## src/rtl/int_ctrl.sv

```systemverilog
// Priority interrupt controller: edge-latched pending bits, lowest index wins, one request outstanding at a time.
// Request rises the edge after pending is visible; the request is held until int_ack, and the serviced source is held until int_done.
module int_ctrl #(
   parameter int NUM_SRC    = 4,
   parameter int ADDR_W     = 32,
   parameter int VEC_BASE   = 4,
   parameter int VEC_STRIDE = 4,
   parameter int ID_W       = 4
) (
   input  logic               clock,
   input  logic               reset,
   input  logic [NUM_SRC-1:0] irq_in,
   input  logic [NUM_SRC-1:0] en_mask,
   input  logic               cpu_iflag,
   input  logic               tick_zero,
   output logic               int_req,
   output logic [ADDR_W-1:0]  int_vec,
   output logic [ID_W-1:0]    int_id,
   input  logic               int_ack,
   input  logic               int_done,
   output logic [NUM_SRC-1:0] pending,
   output logic               busy
);

   typedef enum logic [1:0] {
      IDLE = 2'd0,
      REQ  = 2'd1,
      SERV = 2'd2
   } state_t;

   state_t             state;
   logic [NUM_SRC-1:0] prev;
   logic [NUM_SRC-1:0] rise;
   logic [NUM_SRC-1:0] cand;
   logic [NUM_SRC-1:0] pend_nxt;
   logic [ID_W-1:0]    winner;
   logic [ADDR_W-1:0]  win_vec;
   logic               dispatch;

   always_comb begin
      rise = irq_in & ~prev;
      cand = pending & en_mask;
      dispatch = (|cand) && !cpu_iflag && tick_zero;
   end

   // Scan downward so the lowest-numbered candidate is the last one written.
   always_comb begin
      winner = '0;
      for (int i = NUM_SRC - 1; i >= 0; i--) begin
         if (cand[i]) winner = ID_W'(i);
      end
   end

   assign win_vec = ADDR_W'(VEC_BASE) + ADDR_W'(winner) * ADDR_W'(VEC_STRIDE);

   // Clear is applied before the set so a new edge on the acked source survives.
   always_comb begin
      pend_nxt = pending;
      if (state == REQ && int_ack) begin
         for (int i = 0; i < NUM_SRC; i++) begin
            if (int_id == ID_W'(i)) pend_nxt[i] = 1'b0;
         end
      end
      pend_nxt = pend_nxt | rise;
   end

   always_ff @(posedge clock or posedge reset) begin
      if (reset) begin
         state   <= IDLE;
         prev    <= '0;
         pending <= '0;
         int_req <= 1'b0;
         int_vec <= '0;
         int_id  <= '0;
         busy    <= 1'b0;
      end else begin
         prev    <= irq_in;
         pending <= pend_nxt;
         case (state)
            IDLE: begin
               if (dispatch) begin
                  state   <= REQ;
                  int_req <= 1'b1;
                  busy    <= 1'b1;
                  int_id  <= winner;
                  int_vec <= win_vec;
               end
            end
            REQ: begin
               if (int_ack) begin
                  state   <= SERV;
                  int_req <= 1'b0;
               end
            end
            SERV: begin
               if (int_done) begin
                  state <= IDLE;
                  busy  <= 1'b0;
               end
            end
            default: begin
               state   <= IDLE;
               int_req <= 1'b0;
               busy    <= 1'b0;
            end
         endcase
      end
   end

endmodule

```

## config.mk

```make
export PLATFORM = asap7
export DESIGN_NAME = int_ctrl
export DESIGN_NICKNAME = d
export VERILOG_FILES = /design/src/rtl/int_ctrl.sv
export SDC_FILE = /design/constraint.sdc
export NUM_CORES = 1
export LEC_CHECK = 0
export BUFFER_PORTS_ARGS = -buffer_cell BUFx2_ASAP7_75t_R
export CORE_MARGIN = 1
export CORE_UTILIZATION = 45
export CORNER = BC
export CTS_CLUSTER_DIAMETER = 25
export CTS_CLUSTER_SIZE = 14
export DETAILED_ROUTE_END_ITERATION = 12
export PLACE_DENSITY_LB_ADDON = 0.2
export SYNTH_ARGS = -nofsm -noshare
export SYNTH_HDL_FRONTEND = slang
export SYNTH_SLANG_ARGS = --single-unit
```

## constraint.sdc

```tcl
# times in ps, capacitances in fF
create_clock -name clock -period 220 [get_ports clock]
set_clock_uncertainty 20 [all_clocks]
set_input_delay 44 -clock clock [delete_from_list [all_inputs] [get_ports clock]]
set_output_delay 44 -clock clock [all_outputs]
set_load 3 [all_outputs]
```

==> impl_metrics.tcl <==
set metrics [dict create \
    core_um2 29.7 \
    slew_headroom_pct 68.0 \
    ys.warnings.count 1 \
    critPathLaunch "int_id[1]" \
    gp_congestion 0.480 \
    drc 0 \
    synth_area_um2 13.8 \
    clkLatencyLatePin_ps 32 \
    clock-sinks 17 \
    grt_pass1_vias 1013 \
    antenna_cells 0 \
    ys.flop_type "DFFASRHQNx1" \
    worst_setup_path_end_kind "primary output" \
    via_per_inst 4.77 \
    worst_hold_slack_ps 8.81 \
    grt_max_degree 18 \
    synth.distinct_cells 25 \
    cp.arrival_ps 122 \
    p_leak_nw 7.43 \
    finalWorstSetupSlack_ps 34.2 \
    grt_pass1_wl_um 421 \
    htree_levels 1 \
    hold_violations 0 \
    drive_gt1_share_pct 36.9 \
    design.die.area_um2 56.9 \
    setup_tns_ps 0 \
    cts.clk_slew.worst_paths_ps 20 \
    synth_most_common_cell "BUFx2" \
    peakVddDrop_mv 9.41 \
    first_pass_iters 4 \
    grt-ovfl-total 0 \
    area.growth.synth_to_final_pct 25.2 \
    cts_resized 0 \
    vias 940 \
    cp_max_fo 5 \
    hp-start "int_done" \
    die_h_um 7.55 \
    synthTopCellsByArea "DFFASRHQNx1 47%, BUFx2 16%, OR3x1 4.4%, AO22x2 4.2%, INVx1 3.8%" \
    die_w_um 7.55 \
    grt_setup_unrepaired "no" \
    clockBufferDepth 2 \
    yosys.area.top_type "DFFASRHQNx1" \
    synth_top_area_share_pct 46.6 \
    outcome "completed" \
    maxCapViolCount 0 \
    slew_violations 0 \
    worstMarginPinSlew_ps 102 \
    ios 56 \
    cts-root-buf "BUFx2" \
    ant_nets 0 \
    whs_path_depth 3 \
    async_flop_share_pct 100 \
    post-place-ws_ps 33.1 \
    synth-seq-cells 17 \
    avgSynthCellArea_um2 0.131 \
    drt-wirelength-per-cell_um 1.31 \
    r2r-end "int_id[0]" \
    cts_tree "built" \
    port-buffer-count 24 \
    yosysSeqAreaShare_pct 46.6 \
    reg2reg_depth 4 \
    stdcell_count 197 \
    worst-setup-path-type "register to primary output" \
    cts_made_buffers 3 \
    dp.cells 185 \
    start_util_pct 46.5 \
    max_freq_mhz 5380 \
    powerDensity_nw_per_um2 24700 \
    wl_um 259 \
    r2r-start "state[1]" \
    finalCriticalPeriod_ps 186 \
    drt_iter0_drc 1 \
    n_fill_cell 187 \
    postCtsSetupRepairBufs 0 \
    start_kind "register" \
    dp_hpwl_um 216 \
    setup_viol 0 \
    hold_path.class "input pin to register" \
    min_to "state[1]" \
    rrSetupSlack_ps 37 \
    utilization_pct 58.2 \
    finalCritPeriodShare_pct 84.4 \
    postSynthCellCount 106 \
    finalNetCount 172 \
    grtUsageTotal_pct 5.76 \
    rows 20 \
    synth_common_cells "31 x BUFx2, 17 x DFFASRHQNx1, 12 x INVx1, 7 x OR3x1, 5 x AND2x2" \
    required_ps 156 \
]
==> timing repair <==
item,CTS,global route
hold buffers,5,3
endpoints found under the setup margin,0,0
endpoints found under the hold margin,4,3
==> critical path: stages, from the launching register on <==
cell,delay (ps)
DFFASRHQNx1,48
INVx1,20
BUFx2,21
==> metal layers <==
layer  routed length, um  up-vias  global-route usage (%)
M5                    24        0                    4.11
M4                    40       29                    3.74
M6                     0        0                       0
M3                   118       75                    11.3
M1                     -      362                       -
M2                    75      474                    9.41
M7                     0        -                       0
==> final cells by class <==
class	count	area (um2)	share of cell area (%)
Clock buffer	4	0.292	1.68
Inverter	17	0.860	4.97
Multi-Input combinational cell	38	4.04	23.3
Sequential cell	17	6.44	37.2
Tap cell	40	1.17	6.73
Tie cell	48	2.10	12.1
Timing Repair Buffer	33	2.42	14.0
==> worst max-delay path by stage <==
stage          slack, ps  cells past startpoint         to
5_1_grt               28                      2  int_id[0]
3_5_place_dp          33                      6  int_id[0]
6_report              34                      2  int_id[1]
3_3_place_gp          34                      6  int_id[0]
4_1_cts               33                      2  int_id[0]
2_1_floorplan         56                      4   state[0]
==> metrics by stage <==
stage	cell area, um2	total power, W
4_1_cts	17.1	0.000431
5_1_grt	17.3	0.000446
3_3_place_gp	16.4	0.000368
6_report	17.3	0.000428
2_1_floorplan	15.8	0.000331
3_5_place_dp	16.4	0.000370
==> cells in the final DEF, fill, tap and decap left out, drive strengths merged, types with 2 or more instances in the layout <==
cell and count:
DFFASRHQN 17, AO22 5, AO21 5, OR3 7, AND2 5, OA211 2, BUF 37, OAI21 4
INV 17, NAND2 2, AOI21 2, TIELO 31, TIEHI 17
==> registers in the layout, summed over array words and instances, names as in the netlist <==
register,count
busy,1
int_id,2
prev,4
int_vec,3
pending,4
int_req,1
state,2
==> kinds of logic after synthesis <==
family / share of synthesized area [%]
AO/OA/AOI/OAI: 18.3
buffers and inverters: 23.6
flip-flops: 46.6
other: 0.632
AND/OR/NAND/NOR: 10.9
==> power breakdown <==
part | internal, W | total, W | leakage, nW | switching [W]
combinational | 0.0000815 | 0.000192 | 5.23 | 0.000110
sequential | 0.000154 | 0.000176 | 2.03 | 0.0000226
clock | 0.0000243 | 0.0000594 | 0.174 | 0.0000351
Note: power is estimated with default switching activity, not from simulation.
